--- src/rtl/au_pkg.sv ---
`default_nettype none
// ============================================================================
// Module      : au_pkg
// Description : Opcodes, unit selects and state encoding for au_op_sequencer.
// Revision    : 1.0 - initial release
// ============================================================================
package au_pkg;

    localparam logic [2:0] OP_ADD = 3'd0;
    localparam logic [2:0] OP_SUB = 3'd1;
    localparam logic [2:0] OP_2   = 3'd2;
    localparam logic [2:0] OP_3   = 3'd3;
    localparam logic [2:0] OP_MUL = 3'd4;

    localparam logic [1:0] SEL_ADD = 2'b00;
    localparam logic [1:0] SEL_SUB = 2'b01;

    localparam logic [2:0] S_IDLE      = 3'd0;
    localparam logic [2:0] S_ISSUE     = 3'd1;
    localparam logic [2:0] S_WAIT      = 3'd2;
    localparam logic [2:0] S_MUL_ISSUE = 3'd3;
    localparam logic [2:0] S_MUL_WAIT  = 3'd4;
    localparam logic [2:0] S_NEG_ISSUE = 3'd5;
    localparam logic [2:0] S_NEG_WAIT  = 3'd6;
    localparam logic [2:0] S_RESP      = 3'd7;

    typedef enum logic [2:0] {
        ST_IDLE      = S_IDLE,
        ST_ISSUE     = S_ISSUE,
        ST_WAIT      = S_WAIT,
        ST_MUL_ISSUE = S_MUL_ISSUE,
        ST_MUL_WAIT  = S_MUL_WAIT,
        ST_NEG_ISSUE = S_NEG_ISSUE,
        ST_NEG_WAIT  = S_NEG_WAIT,
        ST_RESP      = S_RESP
    } state_t;

endpackage
`default_nettype wire

--- src/rtl/au_op_sequencer.sv ---
`default_nettype none
// ============================================================================
// Module      : au_op_sequencer
// Description : Command/response sequencer driving the registered 8-bit
//               arithmetic unit; builds signed MUL from repeated additions.
// Revision    : 1.0 - initial release
// ============================================================================
module au_op_sequencer
    import au_pkg::*;
#(
    parameter int W = 8
) (
    input  logic         clk,
    input  logic         rst_n,
    input  logic         cmd_valid,
    output logic         cmd_ready,
    input  logic [2:0]   cmd_op,
    input  logic [W-1:0] cmd_a,
    input  logic [W-1:0] cmd_b,
    output logic         rsp_valid,
    input  logic         rsp_ready,
    output logic [W-1:0] rsp_data,
    output logic         rsp_err,
    output logic [W-1:0] au_a,
    output logic [W-1:0] au_b,
    output logic [1:0]   au_sel,
    input  logic [W-1:0] au_out
);

    state_t         r_state;
    logic [W-1:0]   r_cnt;
    logic [W-1:0]   r_mag;
    logic           r_neg;
    logic           r_rsp_valid;
    logic [W-1:0]   r_rsp_data;
    logic           r_rsp_err;
    logic [W-1:0]   r_au_a;
    logic [W-1:0]   r_au_b;
    logic [1:0]     r_au_sel;

    // Magnitudes wrap mod 2^W, so the most negative operand maps to 2^(W-1).
    logic [W-1:0]   w_abs_a;
    logic [W-1:0]   w_abs_b;

    assign w_abs_a = cmd_a[W-1] ? (~cmd_a) + W'(1) : cmd_a;
    assign w_abs_b = cmd_b[W-1] ? (~cmd_b) + W'(1) : cmd_b;

    assign cmd_ready = (r_state == ST_IDLE);
    assign rsp_valid = r_rsp_valid;
    assign rsp_data  = r_rsp_data;
    assign rsp_err   = r_rsp_err;
    assign au_a      = r_au_a;
    assign au_b      = r_au_b;
    assign au_sel    = r_au_sel;

    always_ff @(posedge clk or negedge rst_n) begin
        if (!rst_n) begin
            r_state     <= ST_IDLE;
            r_cnt       <= '0;
            r_mag       <= '0;
            r_neg       <= 1'b0;
            r_rsp_valid <= 1'b0;
            r_rsp_data  <= '0;
            r_rsp_err   <= 1'b0;
            r_au_a      <= '0;
            r_au_b      <= '0;
            r_au_sel    <= SEL_ADD;
        end else begin
            case (r_state)
                ST_IDLE: begin
                    if (cmd_valid) begin
                        case (cmd_op)
                            OP_ADD, OP_SUB, OP_2, OP_3: begin
                                r_au_a   <= cmd_a;
                                r_au_b   <= cmd_b;
                                r_au_sel <= cmd_op[1:0];
                                r_state  <= ST_ISSUE;
                            end
                            OP_MUL: begin
                                if (cmd_b == '0) begin
                                    r_rsp_data  <= '0;
                                    r_rsp_err   <= 1'b0;
                                    r_rsp_valid <= 1'b1;
                                    r_state     <= ST_RESP;
                                end else begin
                                    // Accumulator starts at zero and lives in au_a.
                                    r_cnt    <= w_abs_b;
                                    r_mag    <= w_abs_a;
                                    r_neg    <= cmd_a[W-1] ^ cmd_b[W-1];
                                    r_au_a   <= '0;
                                    r_au_b   <= w_abs_a;
                                    r_au_sel <= SEL_ADD;
                                    r_state  <= ST_MUL_ISSUE;
                                end
                            end
                            default: begin
                                r_rsp_data  <= '0;
                                r_rsp_err   <= 1'b1;
                                r_rsp_valid <= 1'b1;
                                r_state     <= ST_RESP;
                            end
                        endcase
                    end
                end
                ST_ISSUE: begin
                    r_au_a   <= '0;
                    r_au_b   <= '0;
                    r_au_sel <= SEL_ADD;
                    r_state  <= ST_WAIT;
                end
                ST_WAIT: begin
                    r_rsp_data  <= au_out;
                    r_rsp_valid <= 1'b1;
                    r_state     <= ST_RESP;
                end
                ST_MUL_ISSUE: begin
                    r_au_a   <= '0;
                    r_au_b   <= '0;
                    r_au_sel <= SEL_ADD;
                    r_state  <= ST_MUL_WAIT;
                end
                ST_MUL_WAIT: begin
                    r_cnt <= r_cnt - W'(1);
                    if (r_cnt == W'(1)) begin
                        if (r_neg) begin
                            r_au_a   <= '0;
                            r_au_b   <= au_out;
                            r_au_sel <= SEL_SUB;
                            r_state  <= ST_NEG_ISSUE;
                        end else begin
                            r_rsp_data  <= au_out;
                            r_rsp_valid <= 1'b1;
                            r_state     <= ST_RESP;
                        end
                    end else begin
                        r_au_a   <= au_out;
                        r_au_b   <= r_mag;
                        r_au_sel <= SEL_ADD;
                        r_state  <= ST_MUL_ISSUE;
                    end
                end
                ST_NEG_ISSUE: begin
                    r_au_a   <= '0;
                    r_au_b   <= '0;
                    r_au_sel <= SEL_ADD;
                    r_state  <= ST_NEG_WAIT;
                end
                ST_NEG_WAIT: begin
                    r_rsp_data  <= au_out;
                    r_rsp_valid <= 1'b1;
                    r_state     <= ST_RESP;
                end
                ST_RESP: begin
                    if (rsp_ready) begin
                        r_rsp_valid <= 1'b0;
                        r_rsp_err   <= 1'b0;
                        r_state     <= ST_IDLE;
                    end
                end
                default: r_state <= ST_IDLE;
            endcase
        end
    end

endmodule
`default_nettype wire

--- config.mk ---
export PLATFORM = ihp-sg13g2
export DESIGN_NAME = au_op_sequencer
export DESIGN_NICKNAME = d
export VERILOG_FILES = /design/src/rtl/au_pkg.sv /design/src/rtl/au_op_sequencer.sv
export SDC_FILE = /design/constraint.sdc
export NUM_CORES = 1
export LEC_CHECK = 0
export ABC_CLOCK_PERIOD_IN_PS = 1900
export BUFFER_PORTS_ARGS = -buffer_cell sg13g2_buf_2
export CORE_UTILIZATION = 55
export DETAILED_ROUTE_END_ITERATION = 8
export PLACE_DENSITY_LB_ADDON = 0.08
export SETUP_SLACK_MARGIN = 0.1
export SLEW_MARGIN = 20
export SYNTH_ARGS = -nofsm -noshare
export SYNTH_HDL_FRONTEND = slang
export SYNTH_SLANG_ARGS = --single-unit
--- constraint.sdc ---
create_clock -name clk -period 1.9 [get_ports clk]
set_input_delay 0.19 -clock clk [delete_from_list [all_inputs] [get_ports clk]]
set_output_delay 0.19 -clock clk [all_outputs]
set_load 0.02 [all_outputs]
After elaboration in Yosys (flattened, before gate mapping)
Index checks and enable logic that the tools add are counted.

Output and inout bits: 29. Register bits after elaboration: 48. Input bits: 31.

Bitwise logic cells: 4. Muxes and demuxes: 48. $add $sub $neg: 3. Eq/ne operators: 23. Reduce and logical (&&, ||, !) cells: 18.

Operator list (number): two-way mux 8 bit (17); one-hot mux 8 bit (3 select lines) (3); one-hot mux 8 bit (2 select lines) (4); one-hot mux 3 bit (7 select lines) (1); adder 8 x 1 -> 8 bit, second input constant (2); NOT 8 bit (2); equality test 3 bit, second input constant (5); equality test 3 x 2 -> 1 bit, second input constant (4); two-way mux 3 bit (4); inequality test 2 bit, second input constant (6); two-way mux 2 bit (5); AND reduction 5 bit (2); inequality test 3 bit, second input constant (3); equality test 8 x 1 -> 1 bit, second input constant (1); zero test 8 bit (1); AND reduction 4 bit (2); subtractor 8 x 1 -> 8 bit, second input constant (1); two-way mux 1 bit (7); AND reduction 7 bit (1); equality test 3 x 1 -> 1 bit, second input constant (2); zero test 3 bit (2); one-hot mux 1 bit (2 select lines) (3); one-hot mux 2 bit (3 select lines) (1); one-hot mux 3 bit (2 select lines) (1); 14 further kinds (16).

Depth between registers and ports, before layout
Gate-level depths: netlist of run 1.

Word-level depth: 7. Gate-level depth with buffers: 10. Depth with buffers taken out: 7.

Worst setup path after synthesis of run 1
No wires, ideal clock.

Path type: flip-flop to flip-flop. Start point: register r_cnt[0]. End point: register r_au_b[2] (netlist: au_b[2]). Required time: 1.781 ns. Library setup time: 0.119 ns. Data arrival time: 1.019 ns. Cell stages (with the launch flop): 10. Path buffers: 3. Path slack: 0.762 ns. Cell sequence: dfrbpq_1 nor2b_1 nand3_1 buf_4 and2_1 buf_4 buf_8 a22oi_1 a21oi_1 a21o_1.

Longest elaborated chain between the ends: 3.

RTL lines: start, declared (line au_op_sequencer.sv:31) `logic [W-1:0] r_cnt;`; start signal, assigned (line au_op_sequencer.sv:87) `r_cnt <= w_abs_b;`; start signal, assigned (line au_op_sequencer.sv:123) `r_cnt <= r_cnt - W'(1);`; equality test 8 x 1 -> 1 bit * (line au_op_sequencer.sv:124) `if (r_cnt == W'(1)) begin`; inequality test 3 bit (no source line) / two-way mux 8 bit (equally long branches); AND reduction 5 bit (no source line) / one-hot mux 8 bit (3 select lines) (equally long branches); end signal, assigned (line au_op_sequencer.sv:91) `r_au_b <= w_abs_a;`; end signal, assigned (line au_op_sequencer.sv:127) `r_au_b <= au_out;`; end signal, assigned (line au_op_sequencer.sv:137) `r_au_b <= r_mag;`; end, declared (line au_op_sequencer.sv:38) `logic [W-1:0] r_au_b;`.

Mark *: on every way between the ends. The rest lies on a longest branch, timed or not. A chain may end at the register's enable or synchronous reset.

Final worst setup path of run 1
Start point: register r_cnt[1]. End point: register r_rsp_data[5] (netlist: rsp_data[5]).

Longest elaborated chain between the ends: 3.

RTL lines: equality test 8 x 1 -> 1 bit (line au_op_sequencer.sv:124); inequality test 2 bit (no source line); AND reduction 6 bit (no source line); end signal, assigned (line au_op_sequencer.sv:112) `r_rsp_data <= au_out;`; end signal, assigned (line au_op_sequencer.sv:131) `r_rsp_data <= au_out;`; end signal, assigned (line au_op_sequencer.sv:149) `r_rsp_data <= au_out;`; end, declared (line au_op_sequencer.sv:35) `logic [W-1:0] r_rsp_data;`.

Every way passes these cells.

==> flow_summary_export.csv, run 1 <==
group,metric,value,unit
detailed_routing,vias_per_cell,6.33,
pwr,seqPwrFrac,57.6,%
timing,timing.final.ws_setup,299,ps
cells_and_area,layout.nets,421,
logic_synthesis,ys.flop_type,"dfrbpq_1",
timing,setup_violations,0,
global_route,grt_pass1_vias,2569,
worst_setup_path,worstPathCellList,"nor4_2, nand3_1, o21ai_1, nand3b_1, buf_1, o21ai_1",
worst_setup_path,crit_path_top_delay_cell,"nand3_1",
worst_setup_path,r2r-end,"rsp_data[5]",
die,n_tap_cell,0,
timing,fmax,625,MHz
logic_synthesis,yosys_warnings,1,
logic_synthesis,ys_seq_elements,48,
flow_run,maxCapViolations,0,
worst_setup_path,endpoint_kind,"register",
clocking,insertion_delay,230,ps
clocking,numCtsBuffers,9,
worst_setup_path,endpoint,"rsp_data[5]",
pwr,power,3.62,mW
worst_setup_path,path_buf_inv,1,
clocking,post-cts-setup-buffers,0,
die,rows,24,
detailed_routing,drt_wl_total,10.0,mm
worst_setup_path,startpoint,"r_cnt[1]",
place,post-place-ws,337,ps
cells_and_area,final_cell_mix,"59 x buf_2, 54 x nand2_1, 48 x dfrbpq_1, 47 x o21ai_1, 28 x buf_1",
worst_setup_path,reg2reg_slack,300,ps
cells_and_area,layout_commonest_cell,"buf_2",
timing,drv_fanout,0,
pwr,powerDensity,644,nW/um^2
timing,relSlewSlack,88.6,%
detailed_routing,num_vias,2455,
outcome,status,"finished, final reports clean",
pwr,p_leak,220,nW
worst_setup_path,crit_fanout,8,
worst_setup_path,crit_type,"reg -> reg",
global_route,grt_first_pass_wirelength,16.0,mm
timing,worst_slew_pin_slew,286,ps
clocking,clock_sinks,48,
clocking,ctsLongestPathBuffers,2,
pwr,switching_share,29.6,%
cells_and_area,final_util,64.9,%
clocking,clk_pin_slew,50,ps
logic_synthesis,synth_cell_types,36,
die,core,8670,um^2
detailed_routing,route.detailed.drc,0,
worst_setup_path,rr_startpoint,"r_cnt[1]",
worst_setup_path,arrival,1710,ps
logic_synthesis,synth_area,5050,um^2
detailed_routing,wl_per_cell,25.9,um
pwr,comb_power_share,31.8,%
die,fp.dieW,131,um
timing,rsz0062_at_grt,"no",
cells_and_area,fill_cells,445,
die,start_util,58.2,%
timing,finClkSkew,5.19,ps
clocking,hold_buffers,0,
worst_setup_path,cp_data_required_time,2000,ps
worst_setup_path,cp_top_family,"simple AND/OR/NAND/NOR gates",
timing,period_share,84.2,%
global_route,grt_start_max_net_pins,9,
worst_setup_path,critPathLaunchType,"register",
place,portBuffers,59,
place,dp_hpwl,8.11,mm
cells_and_area,antennaDiodeCount,0,
die,die_area,17100,um^2
place,gp_congestion,0.537,
logic_synthesis,syn_nets,343,
detailed_routing,drtIter0Drc,118,
logic_synthesis,syn_area_per_cell,16.2,um^2
worst_setup_path,slowest_delay,290,ps
cells_and_area,ff_latch_area,2350,um^2
cells_and_area,drive_gt1_share,20.4,%
hold_path,hp-class,"in -> reg",
die,die_y,131,um
global_route,track_usage,8.24,%
cells_and_area,area_delta_synth_final,11.5,%
logic_synthesis,synthCells,312,
global_route,gr-total-overflow,0,
pwr,vdd_drop_max,0.00611,V
timing,finalHoldViolations,0,
worst_setup_path,critPathMostFrequentCell,"o21ai_1",
hold_path,worstHoldStart,"au_out[0]",
clocking,htreeDepth,3,
worst_setup_path,reg2reg_depth,6,
timing,tns,0,ps
pwr,internal-power,2.55,mW
worst_setup_path,path_depth,6,
clocking,clk_root_buffer_cell,"buf_4",
pwr,pwr-share-clk,10.6,%
detailed_routing,ant_nets,0,
logic_synthesis,ys_seq_area_share,46.6,%
timing,drv_slew,0,
clocking,ctsResizeCount,0,
cells_and_area,multiInputGateArea,2350,um^2
global_route,antenna_found_initial,0,
detailed_routing,first_pass_iters,4,
clocking,cts_tree,"done",
timing,period_needed,1600,ps
pwr,p_switching,1.07,mW
die,ios,60,
through the flow:
step / hold slack [ps] / std cells / cell area (um^2)
global placement: 270 / 379 / 5490
finish: 146 / 388 / 5620
global route: 129 / 388 / 5620
CTS: 139 / 388 / 5620
floorplan: 263 / 312 / 5050
detailed placement: 274 / 379 / 5490
worst reg2reg max path, stage delays in order (launching register included):
cell and delay, ps:
dfrbpq_1 230, nor4_2 180, nand3_1 290, o21ai_1 170
nand3b_1 290, buf_1 200, o21ai_1 110
power groups by stage:
stage                     clock [mW]  combinational (mW)  sequential, mW
after floorplan                    0               0.796            2.18
after global placement             0                1.14            2.10
after detailed placement           0                1.15            2.10
after CTS                      0.394                1.16            2.09
after global routing           0.423                1.28            2.12
final                          0.383                1.15            2.09
worst min path at each step:
stage	depth (start not counted)	end	slack, ps
finish	3	rsp_data[0]	150
global placement	2	rsp_data[0]	270
floorplan	2	r_mag[1]	260
global route	3	rsp_data[0]	130
detailed placement	2	rsp_data[2]	270
CTS	3	rsp_data[0]	140
cell usage after synthesis, types with 2 or more instances:
cell	instances	share of area (%)
a22oi_1	14	3.0
nor2_1	15	2.2
o21ai_1	47	8.5
nor2_2	4	0.86
or3_1	2	0.50
xnor2_1	6	1.7
xor2_1	7	2.0
a21oi_1	10	1.8
nand2_2	2	0.43
a221oi_1	12	3.5
buf_4	4	1.2
buf_2	7	1.3
nor3_1	7	1.3
dfrbpq_1	48	47
or2_1	2	0.36
and2_1	12	2.2
a21o_1	3	0.76
nand3_1	6	1.1
nand2_1	54	7.8
buf_1	4	0.58
nor2b_1	4	0.72
nand4_1	2	0.43
inv_1	9	0.97
mux2_1	10	3.6
nand2b_1	4	0.72
buf_8	4	1.9
or4_1	4	1.2
layout make-up:
cell class | instances | share of cell area (%)
Timing Repair Buffer | 87 | 13.1
Multi-Input combinational cell | 234 | 41.7
Inverter | 10 | 1.00
Clock buffer | 9 | 2.32
Sequential cell | 48 | 41.8
registers in the layout (all words and copies together), names as in the netlist:
register   cells
au_b           8
rsp_data       8
r_cnt          8
r_state        3
r_mag          8
rsp_valid      1
rsp_err        1
au_sel         2
r_neg          1
au_a           8
cell families after synthesis:
| family | synth area share (%) |
|---|---|
| flip-flops | 46.6 |
| XOR/XNOR | 3.74 |
| AND/OR/NAND/NOR | 21.4 |
| buffers and inverters | 6.87 |
| multiplexers | 3.60 |
| AO/OA/AOI/OAI | 17.8 |
layer usage:
metal	routed length (um)	global-route usage, %	up-vias	share of wire [%]
Metal5	0	0	-	0
Metal4	336	0	0	3.3
Metal3	4970	14.3	54	50
Metal2	4730	19.3	1117	47
Metal1	-	-	1284	-
(Power assumes the default switching activity.)
==> run 2, diff against run 1 <==
--- a/config.mk
+++ b/config.mk
@@ -5,9 +5,10 @@
 export SDC_FILE = /design/constraint.sdc
 export NUM_CORES = 1
 export LEC_CHECK = 0
-export ABC_CLOCK_PERIOD_IN_PS = 1900
+export ABC_AREA = 1
+export ABC_CLOCK_PERIOD_IN_PS = 1400
 export BUFFER_PORTS_ARGS = -buffer_cell sg13g2_buf_2
-export CORE_UTILIZATION = 55
+export CORE_UTILIZATION = 51
 export DETAILED_ROUTE_END_ITERATION = 8
 export PLACE_DENSITY_LB_ADDON = 0.08
 export SETUP_SLACK_MARGIN = 0.1
==> constraint.sdc (replaced) <==
create_clock -name clk -period 1.4 [get_ports clk]
set_input_delay 0.14 -clock clk [delete_from_list [all_inputs] [get_ports clk]]
set_output_delay 0.14 -clock clk [all_outputs]
set_load 0.02 [all_outputs]
==> run 2 against run 1 <==
Against the previous run:
- worst hold slack got worse by 52 ps
- global-route usage increased by 0.40 points
- count of clock-buffer cells in the layout unchanged
==> flow_summary_export.csv, run 2 <==
group,metric,value,unit
logic_synthesis,ys_seq_elements,48,
cells_and_area,final_area,6170,um^2
detailed_routing,wl_metal2,5.73,mm
place,placed_area,5900,um^2
logic_synthesis,syn_area_per_cell,13.4,um^2
logic_synthesis,ys_seq_area_share,45.2,%
outcome,status,"finished, final reports clean",
clocking,clk_root_buffer_cell,"buf_4",
worst_setup_path,cp_data_required_time,1500,ps
timing,timing.final.ws_setup,173,ps
pwr,powerDensity,898,nW/um^2
logic_synthesis,synth_area_leaders,"dfrbpq_1 45%, nand2_1 17%, o21ai_1 6.6%",
logic_synthesis,syn_nets,419,
detailed_routing,first_pass_iters,4,
clocking,ctsLongestPathBuffers,2,
clocking,numCtsBuffers,9,
timing,finClkSkew,5.94,ps
clocking,hold_buffers,0,
clocking,clock_sinks,48,
detailed_routing,num_vias,2842,
timing,setup_violations,0,
die,rows,26,
timing,hold_slack,93.9,ps
clocking,htreeDepth,3,
place,dp_hpwl,9.15,mm
timing,relSlewSlack,89.5,%
detailed_routing,vias_per_cell,5.80,
logic_synthesis,synthCells,388,
global_route,grt_start_max_net_pins,9,
detailed_routing,drt_wl_total,11.7,mm
timing,drv_slew,0,
clocking,insertion_delay,230,ps
detailed_routing,metal3_length,5.50,mm
detailed_routing,route.detailed.drc,0,
timing,period_share,87.6,%
cells_and_area,area_delta_synth_final,18.5,%
die,core,9860,um^2
cells_and_area,layout.nets,523,
worst_setup_path,crit_type,"reg -> reg",
timing,finalHoldViolations,0,
timing,drv_fanout,0,
place,portBuffers,59,
cells_and_area,antennaDiodeCount,0,
global_route,grt_pass1_vias,2756,
cells_and_area,layout.cells.non_filler,490,
worst_setup_path,crit_fanout,7,
logic_synthesis,yosys_warnings,1,
detailed_routing,wl_metal4,420,um
die,fp.dieW,136,um
timing,rsz0062_at_grt,"no",
cells_and_area,layout_commonest_cell,"nand2_1",
die,die_area,18500,um^2
logic_synthesis,yosys.area.top_type,"dfrbpq_1",
timing,tns,0,ps
global_route,track_usage,8.64,%
clocking,clk_pin_slew,50,ps
die,start_util,52.8,%
worst_setup_path,endpoint_kind,"register",
pwr,p_leak,258,nW
detailed_routing,wl_per_cell,23.8,um
die,die_y,136,um
logic_synthesis,ys.flop_type,"dfrbpq_1",
cells_and_area,final_cell_mix,"118 x nand2_1, 66 x buf_2, 44 x dfrbpq_1, 38 x o21ai_1, 34 x inv_1",
place,gp_congestion,0.481,
timing,worst_slew_pin_slew,262,ps
place,dpl.cell_count,467,
logic_synthesis,synth_cell_types,25,
global_route,grt_first_pass_wirelength,17.6,mm
logic_synthesis,synth_most_common_cell,"nand2_1",
global_route,antenna_found_initial,0,
logic_synthesis,netlist_top_cells_count,"120 x nand2_1, 48 x dfrbpq_1, 38 x o21ai_1, 35 x inv_1, 33 x nor2_1",
timing,fmax,815,MHz
logic_synthesis,synth_top_area_share,45.2,%
detailed_routing,ant_nets,0,
die,ios,60,
hold_path,hp-class,"in -> reg",
flow_run,maxCapViolations,0,
detailed_routing,drtIter0Drc,235,
logic_synthesis,synth_area,5210,um^2
clocking,cts_tree,"done",
worst_setup_path,arrival,1330,ps
pwr,vdd_drop_max,0.00958,V
place,post-place-ws,81.3,ps
die,n_tap_cell,0,
cells_and_area,drive_gt1_share,22.4,%
timing,period_needed,1230,ps
global_route,gr-total-overflow,0,
worst_setup_path,critPathLaunchType,"register",
[run 2: changes by cell type in the layout (fill, tap and decap cells not counted), moves of 6 or more]
| cell | change |
|---|---|
| nand2_1 | +64 |
| inv_1 | +25 |
| nor2_1 | +17 |
| a221oi_1 | -12 |
| and2_1 | -11 |
| mux2_1 | -10 |
| o21ai_1 | -9 |
| a21oi_1 | +8 |
| buf_2 | +7 |
| nand3_1 | +7 |
| nor2_2 | +6 |
| xnor2_1 | +6 |
[run 2: timing repair]
action	CTS	global route
endpoints found under the setup margin	8	40
endpoints found under the hold margin	0	0
gates resized for setup	1	13
gates cloned	0	0
pin swaps	1	9
setup buffers	1	13
[run 2: report_power, final]
group	switching [mW]	internal, mW
sequential	0.224	2.68
combinational	1.25	0.853
clock	0.298	0.237
[run 2: worst max-delay path, stage by stage (launching register included)]
cell and delay [ps]:
dfrbpq_2 210, nor2_2 100, nand2_2 130, nor2_2 80, inv_2 70, nor2_2 80, nor2_1 60, nand2_2 80
buf_8 110, buf_2 90, nand2_1 60, o21ai_1 40
[run 2: final timing paths]
check | from | endpoint | slack (ps) | cells past startpoint
setup / recovery | r_state[1] | au_a[7] | 170 | 11
hold / removal | cmd_op[1] | au_sel[1] | 90 | 3
setup reg to reg | r_state[1] | au_a[7] | 170 | 11
hold reg to reg | rsp_data[5] | rsp_data[5] | 290 | 2
max in group asynchronous | rst_n | rsp_data[3] | 840 | 3
min in group asynchronous | rst_n | r_neg | 170 | 1
[run 2: cell families (layout without fill, tap and decap cells)]
logic type | Yosys count | in the layout | share of synthesized area [%]
AND/OR/NAND/NOR | 206 | 206 | 31.5
AO/OA/AOI/OAI | 69 | 69 | 12.5
buffers and inverters | 51 | 153 | 6.93
flip-flops | 48 | 48 | 45.2
XOR/XNOR | 14 | 14 | 3.90
[run 2: per-stage QoR]
| step | power (mW) | utilization [%] |
|---|---|---|
| 5_1_grt | 5.89 | 62.6 |
| 2_1_floorplan | 4.21 | - |
| 6_report | 5.54 | 62.6 |
| 3_5_place_dp | 4.91 | 59.9 |
| 3_3_place_gp | 4.86 | 59.9 |
| 4_1_cts | 5.45 | 61.3 |
[run 2: cell type report]
| class | count | area [um^2] |
|---|---|---|
| Sequential cell | 48 | 2360 |
| Timing Repair Buffer | 104 | 945 |
| Inverter | 40 | 232 |
| Fill cell | 553 | 3690 |
| Clock buffer | 9 | 131 |
| Multi-Input combinational cell | 289 | 2510 |
[run 2: layer usage]
metal	vias to the layer above	track usage, %	share of wire, %
Metal1	1491	-	-
Metal2	1276	20.7	49
Metal4	0	0.407	3.6
Metal5	-	0	0
Metal3	75	14.2	47
==> run 3, diff against run 2 <==
--- a/config.mk
+++ b/config.mk
@@ -5,10 +5,10 @@
 export SDC_FILE = /design/constraint.sdc
 export NUM_CORES = 1
 export LEC_CHECK = 0
-export ABC_AREA = 1
+export ABC_AREA = 0
 export ABC_CLOCK_PERIOD_IN_PS = 1400
 export BUFFER_PORTS_ARGS = -buffer_cell sg13g2_buf_2
-export CORE_UTILIZATION = 51
+export CORE_UTILIZATION = 50
 export DETAILED_ROUTE_END_ITERATION = 8
 export PLACE_DENSITY_LB_ADDON = 0.08
 export SETUP_SLACK_MARGIN = 0.1
==> run 3 against run 2 <==
Against the previous run:
- utilization decreased by 2.3 points
- sequential power decreased by 2%
- power decreased by 7.5%
- clock skew increased by 1.5 ps
- global-route usage decreased by 0.48 points
- non-clock buffer count increased by 11
- highest routed layer is now Metal5
==> flow_summary_export.csv, run 3 (synthesis results as in run 1) <==
group,metric,value,unit
worst_setup_path,cp_data_required_time,1510,ps
global_route,grt_start_max_net_pins,9,
timing,finalHoldViolations,0,
place,gp_congestion,0.504,
worst_setup_path,cp_top_family,"simple AND/OR/NAND/NOR gates",
worst_setup_path,path_buf_inv,3,
die,n_tap_cell,0,
flow_run,maxCapViolations,0,
worst_setup_path,crit_type,"reg -> reg",
cells_and_area,antennaDiodeCount,0,
timing,tns,0,ps
global_route,gr-total-overflow,0,
cells_and_area,layout_commonest_cell,"buf_2",
detailed_routing,route.detailed.drc,0,
timing,timing.final.ws_setup,165,ps
cells_and_area,area_delta_synth_final,17.4,%
detailed_routing,num_vias,2583,
timing,setup_violations,0,
worst_setup_path,path_depth,8,
timing,drv_fanout,0,
pwr,powerDensity,866,nW/um^2
detailed_routing,metal3_length,5.06,mm
place,placed_area,5620,um^2
cells_and_area,drive_gt1_share,23.3,%
timing,drv_slew,0,
clocking,clk_pin_slew,50,ps
worst_setup_path,crit_fanout,8,
detailed_routing,wl_metal2,5.33,mm
clocking,clock_sinks,48,
timing,finClkSkew,7.42,ps
die,die_y,135,um
die,die_area,18300,um^2
die,start_util,51.4,%
hold_path,hp-class,"in -> reg",
die,fp.dieW,135,um
detailed_routing,wl_metal4,329,um
timing,worst_slew_pin_slew,245,ps
detailed_routing,ant_nets,0,
place,post-place-ws,24.2,ps
timing,period_needed,1240,ps
clocking,htreeDepth,3,
clocking,hold_buffers,0,
die,core,9810,um^2
worst_setup_path,rr_startpoint,"r_cnt[1]",
clocking,ctsLongestPathBuffers,2,
place,portBuffers,59,
outcome,status,"finished, final reports clean",
detailed_routing,vias_per_cell,6.21,
worst_setup_path,arrival,1350,ps
worst_setup_path,reg2reg_depth,8,
detailed_routing,first_pass_iters,4,
timing,rsz0062_at_grt,"yes",
worst_setup_path,worstPathCellList,"nor4_2, nand3_1, buf_4, nor3_2, nand2b_2, buf_4, buf_8, mux2_1",
worst_setup_path,crit_path_top_delay_cell,"dfrbpq_2",
worst_setup_path,r2r-end,"au_b[5]",
place,dp_hpwl,8.50,mm
worst_setup_path,reg2reg_slack,160,ps
global_route,track_usage,8.16,%
worst_setup_path,endpoint_kind,"register",
clocking,cts_tree,"done",
global_route,grt_pass1_vias,2645,
global_route,grt_first_pass_wirelength,16.6,mm
cells_and_area,layout.nets,449,
detailed_routing,drt_wl_total,10.7,mm
clocking,clk_root_buffer_cell,"buf_4",
clocking,numCtsBuffers,9,
detailed_routing,drtIter0Drc,176,
clocking,insertion_delay,230,ps
pwr,p_leak,268,nW
worst_setup_path,startpoint,"r_cnt[1]",
timing,fmax,809,MHz
worst_setup_path,critPathLaunchType,"register",
die,ios,60,
cells_and_area,final_cell_mix,"64 x buf_2, 54 x nand2_1, 47 x o21ai_1, 45 x dfrbpq_1, 45 x buf_1",
detailed_routing,wl_per_cell,25.8,um
cells_and_area,final_area,5920,um^2
die,rows,26,
worst_setup_path,endpoint,"au_b[5]",
worst_setup_path,critPathMostFrequentCell,"buf_4",
timing,period_share,88.2,%
pwr,vdd_drop_max,0.00879,V
timing,relSlewSlack,90.2,%
worst_setup_path,slowest_delay,200,ps
global_route,antenna_found_initial,0,
-- run 3: cell count changes in the layout (fill, tap and decap cells not counted), moves of 5 or more --
cell / delta
mux2_1: +10
nand2_1: -64
xnor2_1: -6
nand3_1: -7
buf_1: +13
nor2_2: -6
o21ai_1: +9
and2_1: +10
nor2_1: -17
nand2_2: -5
inv_1: -25
a221oi_1: +12
a21oi_1: -8
xor2_1: +5
-- run 3: tightest hold or removal path: stages --
cell and delay (ps):
buf_2 70, nand2_1 40, o21ai_1 50
-- run 3: worst min path at each step --
stage | from | to | cells after the start
global route | cmd_op[1] | au_sel[1] | 3
detailed placement | rsp_data[2] | rsp_data[2] | 2
global placement | rsp_data[2] | rsp_data[2] | 2
floorplan | rst_n | au_a[0] | 0
finish | cmd_op[1] | au_sel[1] | 3
CTS | cmd_op[1] | au_sel[1] | 3
-- run 3: final cells by class --
cell class | instances | area (um^2)
Fill cell | 563 | 3890
Multi-Input combinational cell | 234 | 2370
Sequential cell | 48 | 2360
Timing Repair Buffer | 115 | 1010
Clock buffer | 9 | 131
Inverter | 10 | 56.2
-- run 3: layer usage --
metal / track usage [%] / vias up / share of wire (%)
Metal1: - / 1345 / -
Metal2: 19.4 / 1178 / 50
Metal3: 13.8 / 58 / 47
Metal4: 0 / 2 / 3.1
Metal5: 0 / - / 0.019
-- run 3: stage by stage --
step / util (%) / instances / hold WS (ps) / power, mW
after global routing: 60.4 / 416 / 82.8 / 5.43
after CTS: 59.2 / 406 / 84.3 / 5.08
after floorplan: - / 312 / 237 / 4.03
final: 60.4 / 416 / 93.3 / 5.13
after detailed placement: 57.3 / 392 / 276 / 4.52
after global placement: 57.3 / 392 / 270 / 4.50
-- run 3: repair_timing --
item | 4_1_cts | 5_1_grt
setup buffers | 5 | 10
pin swaps | 3 | 6
resized for setup | 1 | 9
endpoints found under the setup margin | 7 | 33
hold endpoints to repair | 0 | 0
-- run 3: where the power goes --
group	switching [mW]	total [mW]	internal, mW
logic	0.997	1.78	0.778
registers	0.222	2.83	2.60
clock network	0.287	0.523	0.236
